--- config.mk ---
export PLATFORM = ihp-sg13g2
export DESIGN_NAME = uart_frac_baud_gen
export DESIGN_NICKNAME = d
export VERILOG_FILES = /design/src/rtl/uart_frac_baud_gen.sv
export SDC_FILE = /design/constraint.sdc
export NUM_CORES = 1
export LEC_CHECK = 0
export ABC_AREA = 0
export CORE_ASPECT_RATIO = 1.1
export CORE_UTILIZATION = 30
export DETAILED_ROUTE_END_ITERATION = 12
export DONT_BUFFER_PORTS = 1
export GPL_TIMING_DRIVEN = 0
export PLACE_DENSITY = 0.43
export SKIP_LAST_GASP = 1
export SLEW_MARGIN = 40
export SYNTH_ARGS = -nofsm -noshare
export SYNTH_HDL_FRONTEND = slang
export SYNTH_SLANG_ARGS = --single-unit
--- constraint.sdc ---
create_clock -name clk -period 5.8 [get_ports clk]
set_input_delay 1.16 -clock clk [delete_from_list [all_inputs] [get_ports clk]]
set_output_delay 1.16 -clock clk [all_outputs]
set_load 0.005 [all_outputs]
--- src/rtl/uart_frac_baud_gen.sv ---
// Fractional UART baud generator: oversample, bit and mid-bit ticks from one clock.
// Defining UART_BAUD_CLKOUT_EN adds the baud_clk debug square-wave output.
module uart_frac_baud_gen #(
  parameter int unsigned DIV_W  = 16,
  parameter int unsigned FRAC_W = 4,
  parameter int unsigned OVS_W  = 5
) (
  input  logic              clk,
  input  logic              rst,
  input  logic              en,
  input  logic              restart,
  input  logic [DIV_W-1:0]  div_int,
  input  logic [FRAC_W-1:0] div_frac,
  input  logic [OVS_W-1:0]  ovs_ratio,
  output logic              os_tick,
  output logic              bit_tick,
  output logic              mid_tick,
  output logic              cfg_err
`ifdef UART_BAUD_CLKOUT_EN
  ,
  output logic              baud_clk
`endif
);

  localparam int unsigned CNT_W = DIV_W + 1;
  localparam int unsigned ACC_W = FRAC_W + 1;

  localparam logic [1:0] ST_IDLE = 2'd0;
  localparam logic [1:0] ST_RUN  = 2'd1;
  localparam logic [1:0] ST_HALT = 2'd2;

  logic [1:0]        state, state_nxt;
  logic              en_d;
  logic              armed;
  logic [CNT_W-1:0]  cnt, cnt_nxt;
  logic [FRAC_W-1:0] acc, acc_nxt;
  logic [OVS_W-1:0]  os_idx, os_idx_nxt;
  logic [DIV_W-1:0]  sh_div, sh_div_nxt;
  logic [FRAC_W-1:0] sh_frac, sh_frac_nxt;
  logic [OVS_W-1:0]  sh_ovs, sh_ovs_nxt;
  logic              os_tick_nxt, bit_tick_nxt, mid_tick_nxt, cfg_err_nxt;

  logic              start_c;
  logic              in_err_c;
  logic [ACC_W-1:0]  acc_sum_c;
  logic [CNT_W-1:0]  period_c;
  logic              period_end_c;
  logic [OVS_W-1:0]  ovs_last_c;
  logic [OVS_W-1:0]  ovs_mid_c;

  // Reset disarms edge detection until en has been seen low.
  assign start_c      = armed & en & (~en_d | restart);
  assign in_err_c     = (div_int < DIV_W'(2)) | (ovs_ratio < OVS_W'(4));
  assign acc_sum_c    = {1'b0, acc} + {1'b0, sh_frac};
  assign period_c     = {1'b0, sh_div} + CNT_W'(acc_sum_c[FRAC_W]);
  assign period_end_c = (state == ST_RUN) && (cnt == period_c);
  assign ovs_last_c   = sh_ovs - OVS_W'(1);
  assign ovs_mid_c    = (sh_ovs >> 1) - OVS_W'(1);

  // Next-state and tick decode.
  always_comb begin
    state_nxt    = state;
    cnt_nxt      = cnt;
    acc_nxt      = acc;
    os_idx_nxt   = os_idx;
    sh_div_nxt   = sh_div;
    sh_frac_nxt  = sh_frac;
    sh_ovs_nxt   = sh_ovs;
    os_tick_nxt  = 1'b0;
    bit_tick_nxt = 1'b0;
    mid_tick_nxt = 1'b0;

    if (!en) begin
      state_nxt  = ST_IDLE;
      cnt_nxt    = '0;
      acc_nxt    = '0;
      os_idx_nxt = '0;
    end else if (start_c) begin
      sh_div_nxt  = div_int;
      sh_frac_nxt = div_frac;
      sh_ovs_nxt  = ovs_ratio;
      os_idx_nxt  = '0;
      if (in_err_c) begin
        state_nxt = ST_HALT;
        cnt_nxt   = '0;
        acc_nxt   = '0;
      end else begin
        state_nxt = ST_RUN;
        cnt_nxt   = CNT_W'(1);
        acc_nxt   = div_frac;
      end
    end else begin
      case (state)
        ST_RUN: begin
          if (period_end_c) begin
            os_tick_nxt  = 1'b1;
            bit_tick_nxt = (os_idx == ovs_last_c);
            mid_tick_nxt = (os_idx == ovs_mid_c);
            cnt_nxt      = CNT_W'(1);
            acc_nxt      = acc_sum_c[FRAC_W-1:0];
            os_idx_nxt   = (os_idx >= ovs_last_c) ? OVS_W'(0) : os_idx + OVS_W'(1);
            sh_div_nxt   = div_int;
            sh_frac_nxt  = div_frac;
            sh_ovs_nxt   = ovs_ratio;
            // New config lands here; an invalid one halts after this last tick.
            if (in_err_c) begin
              state_nxt  = ST_HALT;
              cnt_nxt    = '0;
              acc_nxt    = '0;
              os_idx_nxt = '0;
            end
          end else begin
            cnt_nxt = cnt + CNT_W'(1);
          end
        end
        default: begin
          cnt_nxt    = '0;
          acc_nxt    = '0;
          os_idx_nxt = '0;
        end
      endcase
    end

    cfg_err_nxt = (state_nxt == ST_HALT) | ((state_nxt == ST_IDLE) & in_err_c);
  end

  always_ff @(posedge clk) begin
    if (rst) begin
      state    <= ST_IDLE;
      en_d     <= 1'b0;
      armed    <= 1'b0;
      cnt      <= '0;
      acc      <= '0;
      os_idx   <= '0;
      sh_div   <= '0;
      sh_frac  <= '0;
      sh_ovs   <= '0;
      os_tick  <= 1'b0;
      bit_tick <= 1'b0;
      mid_tick <= 1'b0;
      cfg_err  <= 1'b0;
    end else begin
      state    <= state_nxt;
      en_d     <= en;
      armed    <= armed | ~en;
      cnt      <= cnt_nxt;
      acc      <= acc_nxt;
      os_idx   <= os_idx_nxt;
      sh_div   <= sh_div_nxt;
      sh_frac  <= sh_frac_nxt;
      sh_ovs   <= sh_ovs_nxt;
      os_tick  <= os_tick_nxt;
      bit_tick <= bit_tick_nxt;
      mid_tick <= mid_tick_nxt;
      cfg_err  <= cfg_err_nxt;
    end
  end

`ifdef UART_BAUD_CLKOUT_EN
  logic baud_clk_nxt;

  // High from bit end to mid-bit, low for the second half.
  always_comb begin
    baud_clk_nxt = baud_clk;
    if (state_nxt != ST_RUN) begin
      baud_clk_nxt = 1'b0;
    end else if (bit_tick_nxt) begin
      baud_clk_nxt = 1'b1;
    end else if (mid_tick_nxt) begin
      baud_clk_nxt = 1'b0;
    end
  end

  always_ff @(posedge clk) begin
    if (rst) begin
      baud_clk <= 1'b0;
    end else begin
      baud_clk <= baud_clk_nxt;
    end
  end
`endif

endmodule

==> run metrics, run 1 <==
r2r setup slk 3250 ps; top-count cell post-synth dfrbpq_1; Total Routed Length 18,200 um; Synth Cell Area 7980 um2; # diodes 0; worst path cell trace buf_1 -> and3_1 -> buf_1 -> nor2_1 -> nand2_1 -> a21o_1 -> buf_4 -> buf_1 -> buf_2 -> buf_1 -> nor2_1; Net Sw Power 0.206 mW; R2R depth 12; failing checks fanout limit; Initial Util 31.0%; Most common cell on crit path buf_1; Filler Cells Inserted 1,709; GRT Resource Usage Total 6.47%; RSZ-0062 raised after global routing false; CTS buffer count 17; CP bufs+invs 6; Internal 1.01 mW; root buffer selected by CTS buf_8; Synth Area per Inst 14.7 um2; max-fanout violation count 1; # rows 44; Inst Count DP 616; dominant cell type by area after synthesis dfrbpq_1; max-slew violations 0; Synth Flop Type dfrbpq_1; largest net degree at the start of global routing 17; vias per cell 6.10; hold_ws 311 ps; Largest stage delay, worst path 310 ps; final clock skew 8.18 ps; Placement Setup Slack 2910 ps; Worst Setup EP cnt[10]; Final period util 44.3%; routed length on Metal4 628 um; Crit path max-delay family buffers and inverters; #FFs+latches synth 59; Die X 191 um; tap cells 0; initial antenna violation count 0; First DRT Iteration DRCs 225; Least-Margin Pin Slew 344 ps; Final WS setup 3230 ps; Pre-antenna DRT Iters 4; Clock transition at path regs 30 ps; fin crit period 2570 ps; H-tree levels 4; Crit Path Class in -> reg; Final Wtd Congestion 0.472; Comb power frac 6.1%; Synth top cells by count dfrbpq_1 (59), nor2b_1 (54), nor2_1 (49), nand2_1 (34), buf_1 (32); via count 3,891; CTS sink cnt 59; LEAKAGE 1070 nW; hold crit path type reg -> reg; Yosys top cell area share 36.2%; max cap viols 0; cell area power density 131 nW/um2; first-pass GRT wire length 27,600 um; Final setup viols 0; Flop pwr share 46.4%; CTS tree built; Crit-path slowest cell nor2_1; maximum fanout along the worst path 8; # resized after CTS 0; top cells by area, synth dfrbpq_1 (36%), mux2_1 (6.4%), nor2b_1 (6.1%); vias in the first global route 3,913; clock buffer depth 2; Final ANT Viol Nets 0; GRT overflow 0; setup_tns 0 ps; status complete, but fails checks; count of different cell masters after synthesis 34; Max Fclk 389 MHz; top sig layer Metal4; Worst VDD drop 1.46 mV; endpoint class of the critical path register; Die Area 39,300 um2; WP data arrival 2750 ps; slew margin rel. 86.3%; DRC Markers 0; Clock Latency Late Sink 300 ps; critical path depth 11; Worst Path Required 5980 ps; critical path startpoint en; Synth Instances 543; setup bufs post-CTS 0; R2R Path Start sh_div[5]; Syn. warnings 1; proportion of layout cells with a drive suffix above 1 6.90%; fin cells 638; DR WL Metal3 7260 um; worst r2r dst sh_ovs[3]; Final Hold Vio Count 0; Ports 33; Metal2 wire length 10,300 um; Sw Share 16.9%; CP startpoint kind input port; detailed placement HPWL 14,600 um; Core Box Area 25,800 um2; Final nets 664; Syn-to-layout area delta 16.4%; chip height 206 um; wire per inst 28.5 um; hold-fix buffer count after cts 0; PortBufs 0; post-synthesis sequential area ratio 36.2%; clock network power share 47.5%
registers in the layout (all words and copies together), names as in the netlist:
signal    flops
acc           4
armed         1
bit_tick      1
cfg_err       1
cnt          17
en_d          1
mid_tick      1
os_idx        5
os_tick       1
sh_div       16
sh_frac       4
sh_ovs        5
state         2
placed cells by master, fill, tap and decap left out, types with 22 or more instances in the layout:
cell type / netlist / routed
dfrbpq_1: 59 / 59
tiehi: 1 / 59
nor2b_1: 54 / 54
nor2_1: 49 / 49
buf_1: 32 / 47
nand2_1: 34 / 34
mux2_1: 28 / 28
o21ai_1: 26 / 26
xnor2_1: 25 / 25
a21oi_1: 24 / 24
nand3_1: 22 / 22
inv_1: 17 / 22
tightest hold or removal path, stage by stage, from the launching register on:
cell and delay, ps:
dfrbpq_1 180, nand2_1 40, a21oi_1 50
cell type report:
cell class / count / area [um2] / share of cell area, %
clock inverter: 5 / 27.2 / 0.293
clock buffer: 17 / 749 / 8.07
sequential: 59 / 2890 / 31.1
buffer: 51 / 557 / 6.00
timing repair buffer: 15 / 109 / 1.17
inverter: 17 / 92.5 / 0.996
multi-input combinational: 415 / 4440 / 47.8
tie: 59 / 428 / 4.61
routing by layer:
layer | GRT usage [%] | up-vias
Metal2 | 16.9 | 1760
Metal1 | - | 2053
Metal4 | 0.365 | 0
Metal5 | 0 | -
Metal3 | 9.52 | 78
kinds of logic (layout without fill, tap and decap cells):
logic type      Yosys count  count (layout)  share of synthesized area [%]
compound gates           77              77                           9.93
xor+xnor                 43              43                           7.82
buf+inv                  68             105                           8.14
flops                    59              59                           36.2
mux                      28              28                           6.36
other cells               1              59                         0.0909
simple gates            267             267                           31.5
worst min-delay path by stage:
stage	startpoint	to	slack [ps]	cells past startpoint
after floorplan	state[1]	state[1]	280	2
after global placement	armed	armed	300	2
after detailed placement	state[0]	state[0]	310	2
after CTS	state[0]	state[0]	310	2
after global routing	state[0]	state[0]	340	2
final	state[1]	state[1]	310	2
power groups by stage:
stage               registers (mW)  logic [mW]  clock network, mW
global placement             0.568      0.0701                  0
detailed placement           0.569      0.0737                  0
global route                 0.564      0.0817              0.615
finish                       0.564      0.0737              0.576
CTS                          0.564      0.0741              0.590
floorplan                    0.567      0.0559                  0
stage by stage:
stage | instance area [um2] | total power, mW | utilization (%)
detailed placement | 8510 | 0.642 | 33.0
floorplan | 8400 | 0.623 | -
global route | 9290 | 1.26 | 36.0
global placement | 8400 | 0.639 | 32.6
finish | 9290 | 1.21 | 36.0
CTS | 9290 | 1.23 | 36.0
Note: power is estimated with default switching activity, not from simulation.
==> run 2: changes to the inputs <==
- clock period: 5.8 -> 2.4 ns (I/O delays scaled with it)
==> run 2 against run 1 <==
The run still ends with fanout limit unresolved. Sequential power rose by 140%. Highest routed layer is now Metal5. First-iteration DRC count is 6.7% higher. Combinational power up 150%. Register-to-register slack worse by 3100 ps. Critical endpoint is now sh_div[2]. Clock power grew 140%. Power increased by 140%.
==> run metrics, run 2 (synthesis gave the netlist of run 1 again) <==
setup_tns 0 ps; hold crit path type reg -> reg; clock buffer depth 2; hold-fix buffer count after cts 0; Die X 191 um; DRC Markers 0; WP data arrival 2390 ps; Final period util 92.1%; tap cells 0; Syn-to-layout area delta 18.3%; via count 3,893; vias per cell 6.03; GRT overflow 0; Clock transition at path regs 30 ps; final instance area 9450 um2; CTS tree built; area post-placement 8510 um2; slew margin rel. 84.8%; largest registers cnt x17, sh_div x16; proportion of layout cells with a drive suffix above 1 8.98%; worst path cell trace buf_2 -> nand2_1 -> or3_1 -> or3_1 -> o21ai_1 -> a22oi_1 -> nor3_1 -> nand4_1 -> buf_4 -> a21oi_2 -> buf_8 -> buf_16 -> buf_4 -> mux2_1; initial antenna violation count 0; failing checks fanout limit; status complete, but fails checks; Biggest register cnt; Least-Margin Pin Slew 382 ps; CP bufs+invs 5; max-fanout violation count 1; Worst VDD drop 2.90 mV; Final Hold Vio Count 0; maximum fanout along the worst path 8; largest net degree at the start of global routing 17; Final ANT Viol Nets 0; commonest non-fill, non-tap cell in the layout tiehi; chip height 206 um; final clock skew 8.74 ps; Pwr Total 2.94 mW; vias in the first global route 3,929; Ports 33; commonest non-fill, non-tap cells in the layout tiehi (59), dfrbpq_1 (58), nor2b_1 (54); Total Routed Length 18,300 um; detailed placement HPWL 14,600 um; Initial Util 31.0%; Die Area 39,300 um2; first-pass GRT wire length 27,700 um; # diodes 0; Pre-antenna DRT Iters 4; CP startpoint kind register; LEAKAGE 1060 nW; Final setup viols 0; root buffer selected by CTS buf_8; cell area power density 311 nW/um2; Final Wtd Congestion 0.472; fin crit period 2210 ps; Crit Path Class reg -> reg; endpoint class of the critical path register; First DRT Iteration DRCs 240; wire per inst 28.3 um; Worst Path Required 2580 ps; Crit-path slowest cell or3_1; CTS buffer count 17; number of flip-flops in the largest register 17; Clock Latency Late Sink 300 ps; CTS sink cnt 59; max-slew violations 0; max cap viols 0; Final nets 672; H-tree levels 4; PortBufs 0; Largest stage delay, worst path 210 ps; GRT Resource Usage Total 6.50%; # rows 44; Crit path max-delay family simple AND/OR/NAND/NOR gates; Core Box Area 25,800 um2; Max Fclk 452 MHz; hold_ws 311 ps
run 2: tightest hold or removal path: cells and delay by family (launching register included):
| kind | cells | cell delay, ps |
|---|---|---|
| DFF | 1 | 180 |
| AOI/OAI and AO/OA | 1 | 50 |
| and+or+nand+nor | 1 | 40 |
run 2: what timing repair did:
action	4_1_cts	5_1_grt
endpoints found under the hold margin	0	0
setup buffers	5	3
pin swaps	3	7
resized for setup	3	11
endpoints found under the setup margin	24	28
run 2: metal layers:
layer   GRT usage, %  wire length [um]  part of all wire, %
Metal4         0.365               766                  4.2
Metal5             0                 9                0.049
Metal3          9.53              7240                   40
Metal2          17.0             10300                   56
run 2: metrics by stage:
step | util [%] | instances | worst slack (ps)
finish | 36.6 | 646 | 189
global route | 36.6 | 646 | -2.47
CTS | 36.3 | 643 | 6.97
detailed placement | 33.0 | 616 | -191
global placement | 32.6 | 601 | 142
floorplan | - | 601 | 584
run 2: layout make-up:
type                       instances  area [um2]
fill                            1708       16300
multi-input combinational        415        4510
sequential                        59        2890
clock buffer                      17         749
buffer                            51         557
tie                               59         428
timing repair buffer              23         194
inverter                          17        92.5
clock inverter                     5        27.2
run 2: worst paths after layout:
path	from	to	slack, ps	cells past startpoint
worst max-delay path	sh_div[9]	sh_div[2]	190	14
worst min-delay path	state[1]	state[1]	310	2
worst max register to register	sh_div[9]	sh_div[2]	190	14
worst min register to register	state[1]	state[1]	310	2
run 2: report_power, final:
group          total [mW]  switching (mW)  internal (mW)
Sequential           1.36         0.00753           1.36
Combinational       0.183           0.103         0.0800
Clock                1.39           0.391           1.00
==> run 3: changes to the inputs <==
- BUFFER_PORTS_ARGS: default -> -buffer_cell sg13g2_buf_4
- DONT_BUFFER_PORTS: 1 -> default
- PLACE_DENSITY: 0.43 -> 0.44
==> run 3 against run 2 <==
Critical endpoint is now sh_div[1]. Power increased by 0.92%. Cell count increased by 4.6%. The run still ends with fanout limit unresolved. First-iteration DRC count decreased by 3.8%. Clock-buffer cell count unchanged. Sequential share of layout area decreased by 1.2 points. Cell area increased by 4.3%. Sequential cell count unchanged.
==> run metrics, run 3 (synthesis gave the netlist of run 1 again) <==
Final ANT Viol Nets 0; via count 3,960; Largest stage delay, worst path 230 ps; Net Sw Power 0.510 mW; Flop pwr share 45.9%; Final nets 702; max cap viols 0; r2r setup slk 140 ps; clock buffer depth 2; slew margin rel. 86.5%; Crit Path Class reg -> reg; # diodes 0; DRC Markers 0; maximum fanout along the worst path 8; failing checks fanout limit; Biggest register cnt; Pwr Total 2.97 mW; vias in the first global route 4,043; Die X 191 um; Ports 33; CTS sink cnt 59; RSZ-0062 raised after global routing false; GRT Resource Usage Total 6.59%; final clock skew 10.8 ps; Sw Share 17.2%; Total Routed Length 18,400 um; proportion of layout cells with a drive suffix above 1 13.0%; first-pass GRT wire length 28,100 um; Max Fclk 443 MHz; Core Box Area 25,800 um2; max-slew violations 0; Finished Core Util 38.2%; R2R depth 15; CTS tree built; Crit path max-delay family simple AND/OR/NAND/NOR gates; largest registers cnt x17, sh_div x16; CP startpoint kind register; cell area power density 301 nW/um2; max-fanout violation count 1; fin crit period 2260 ps; Clock transition at path regs 30 ps; Inst Count DP 646; fin cells 676; hold_ws 306 ps; Filler Cells Inserted 1,685; Final setup viols 0; Syn-to-layout area delta 23.4%; Least-Margin Pin Slew 338 ps; wire per inst 27.2 um; Clock Latency Late Sink 300 ps; # rows 44; CP bufs+invs 6; Final Hold Vio Count 0; initial antenna violation count 0; worst path cell trace buf_8 -> nand3_1 -> buf_2 -> nor4_2 -> o21ai_1 -> and2_1 -> nor4_2 -> and3_1 -> nand4_1 -> buf_2 -> a21oi_2 -> buf_8 -> buf_16 -> buf_4 -> mux2_1; clock network power share 47.1%; critical path depth 15; WP data arrival 2440 ps; root buffer selected by CTS buf_8; Internal 2.46 mW; Worst VDD drop 12.2 mV; commonest non-fill, non-tap cells in the layout tiehi (59), dfrbpq_1 (57), nor2b_1 (54); Comb power frac 7.0%; Worst Hold Path Cells 2; Initial Util 31.0%; tap cells 0; PortBufs 30; largest net degree at the start of global routing 17; Pre-antenna DRT Iters 4; chip height 206 um; First DRT Iteration DRCs 231; H-tree levels 4; Die Area 39,300 um2; LEAKAGE 1040 nW; Crit-path slowest cell nor4_2; Final Wtd Congestion 0.476; vias per cell 5.86; Final period util 94.1%; commonest non-fill, non-tap cell in the layout tiehi; status complete, but fails checks; detailed placement HPWL 14,800 um; Worst Path Required 2580 ps; GRT overflow 0; endpoint class of the critical path register; Final WS setup 142 ps; Placement Setup Slack -198 ps; CTS buffer count 17; hold crit path type reg -> reg; number of flip-flops in the largest register 17
-- run 3: changes by cell type in the layout (fill, tap and decap cells not counted), moves of 2 or more --
cell | before | now
buf_2 | 12 | 14
buf_4 | 7 | 37
nor4_1 | 5 | 9
nor4_2 | 10 | 6
buf_1 | 49 | 47
-- run 3: worst paths after layout --
kind | from | to
hold / removal | armed | armed
setup reg to reg | sh_div[6] | sh_div[1]
setup / recovery | sh_div[6] | sh_div[1]
hold reg to reg | armed | armed
-- run 3: power by group through the flow --
| stage | logic, mW | clock network (mW) | registers, mW |
|---|---|---|---|
| global route | 0.231 | 1.48 | 1.36 |
| detailed placement | 0.205 | 0 | 1.37 |
| CTS | 0.209 | 1.43 | 1.36 |
| global placement | 0.197 | 0 | 1.37 |
| floorplan | 0.135 | 0 | 1.37 |
| finish | 0.207 | 1.40 | 1.36 |
-- run 3: repair_timing --
item                                   CTS  global route
hold buffers                             0             0
setup buffers                            5             4
pin swaps                                3             6
setup endpoints to repair               24            33
resized for setup                        4            10
endpoints found under the hold margin    0             0
-- run 3: worst register-to-register path, stage by stage (launching register included) --
cell and delay, ps:
dfrbpq_1 180, buf_8 80, nand3_1 100, buf_2 110, nor4_2 230, o21ai_1 160, and2_1 120, nor4_2 150
and3_1 170, nand4_1 90, buf_2 110, a21oi_2 110, buf_8 120, buf_16 80, buf_4 140, mux2_1 180
-- run 3: layout make-up --
| cell class | instances | area, um2 | area share [%] |
|---|---|---|---|
| plain buffers | 50 | 555 | 5.64 |
| clock buffers | 17 | 749 | 7.61 |
| clock inverters | 5 | 27.2 | 0.276 |
| inverters | 17 | 92.5 | 0.939 |
| multi-input cells | 415 | 4470 | 45.4 |
| flip-flops and latches | 59 | 2890 | 29.4 |
| tie cells | 59 | 428 | 4.35 |
| repair buffers | 54 | 635 | 6.45 |
-- run 3: per-layer routing --
layer | share of wire (%) | wire length, um | global-route usage, %
Metal4 | 3.0 | 553 | 0
Metal5 | 0 | 0 | 0
Metal2 | 57 | 10400 | 17.6
Metal3 | 40 | 7440 | 9.64
-- run 3: through the flow --
stage	setup TNS [ps]	area (um2)
2_1_floorplan	0	8400
3_3_place_gp	0	8840
3_5_place_dp	-3860	8950
4_1_cts	0	9780
5_1_grt	0	9850
6_report	0	9850
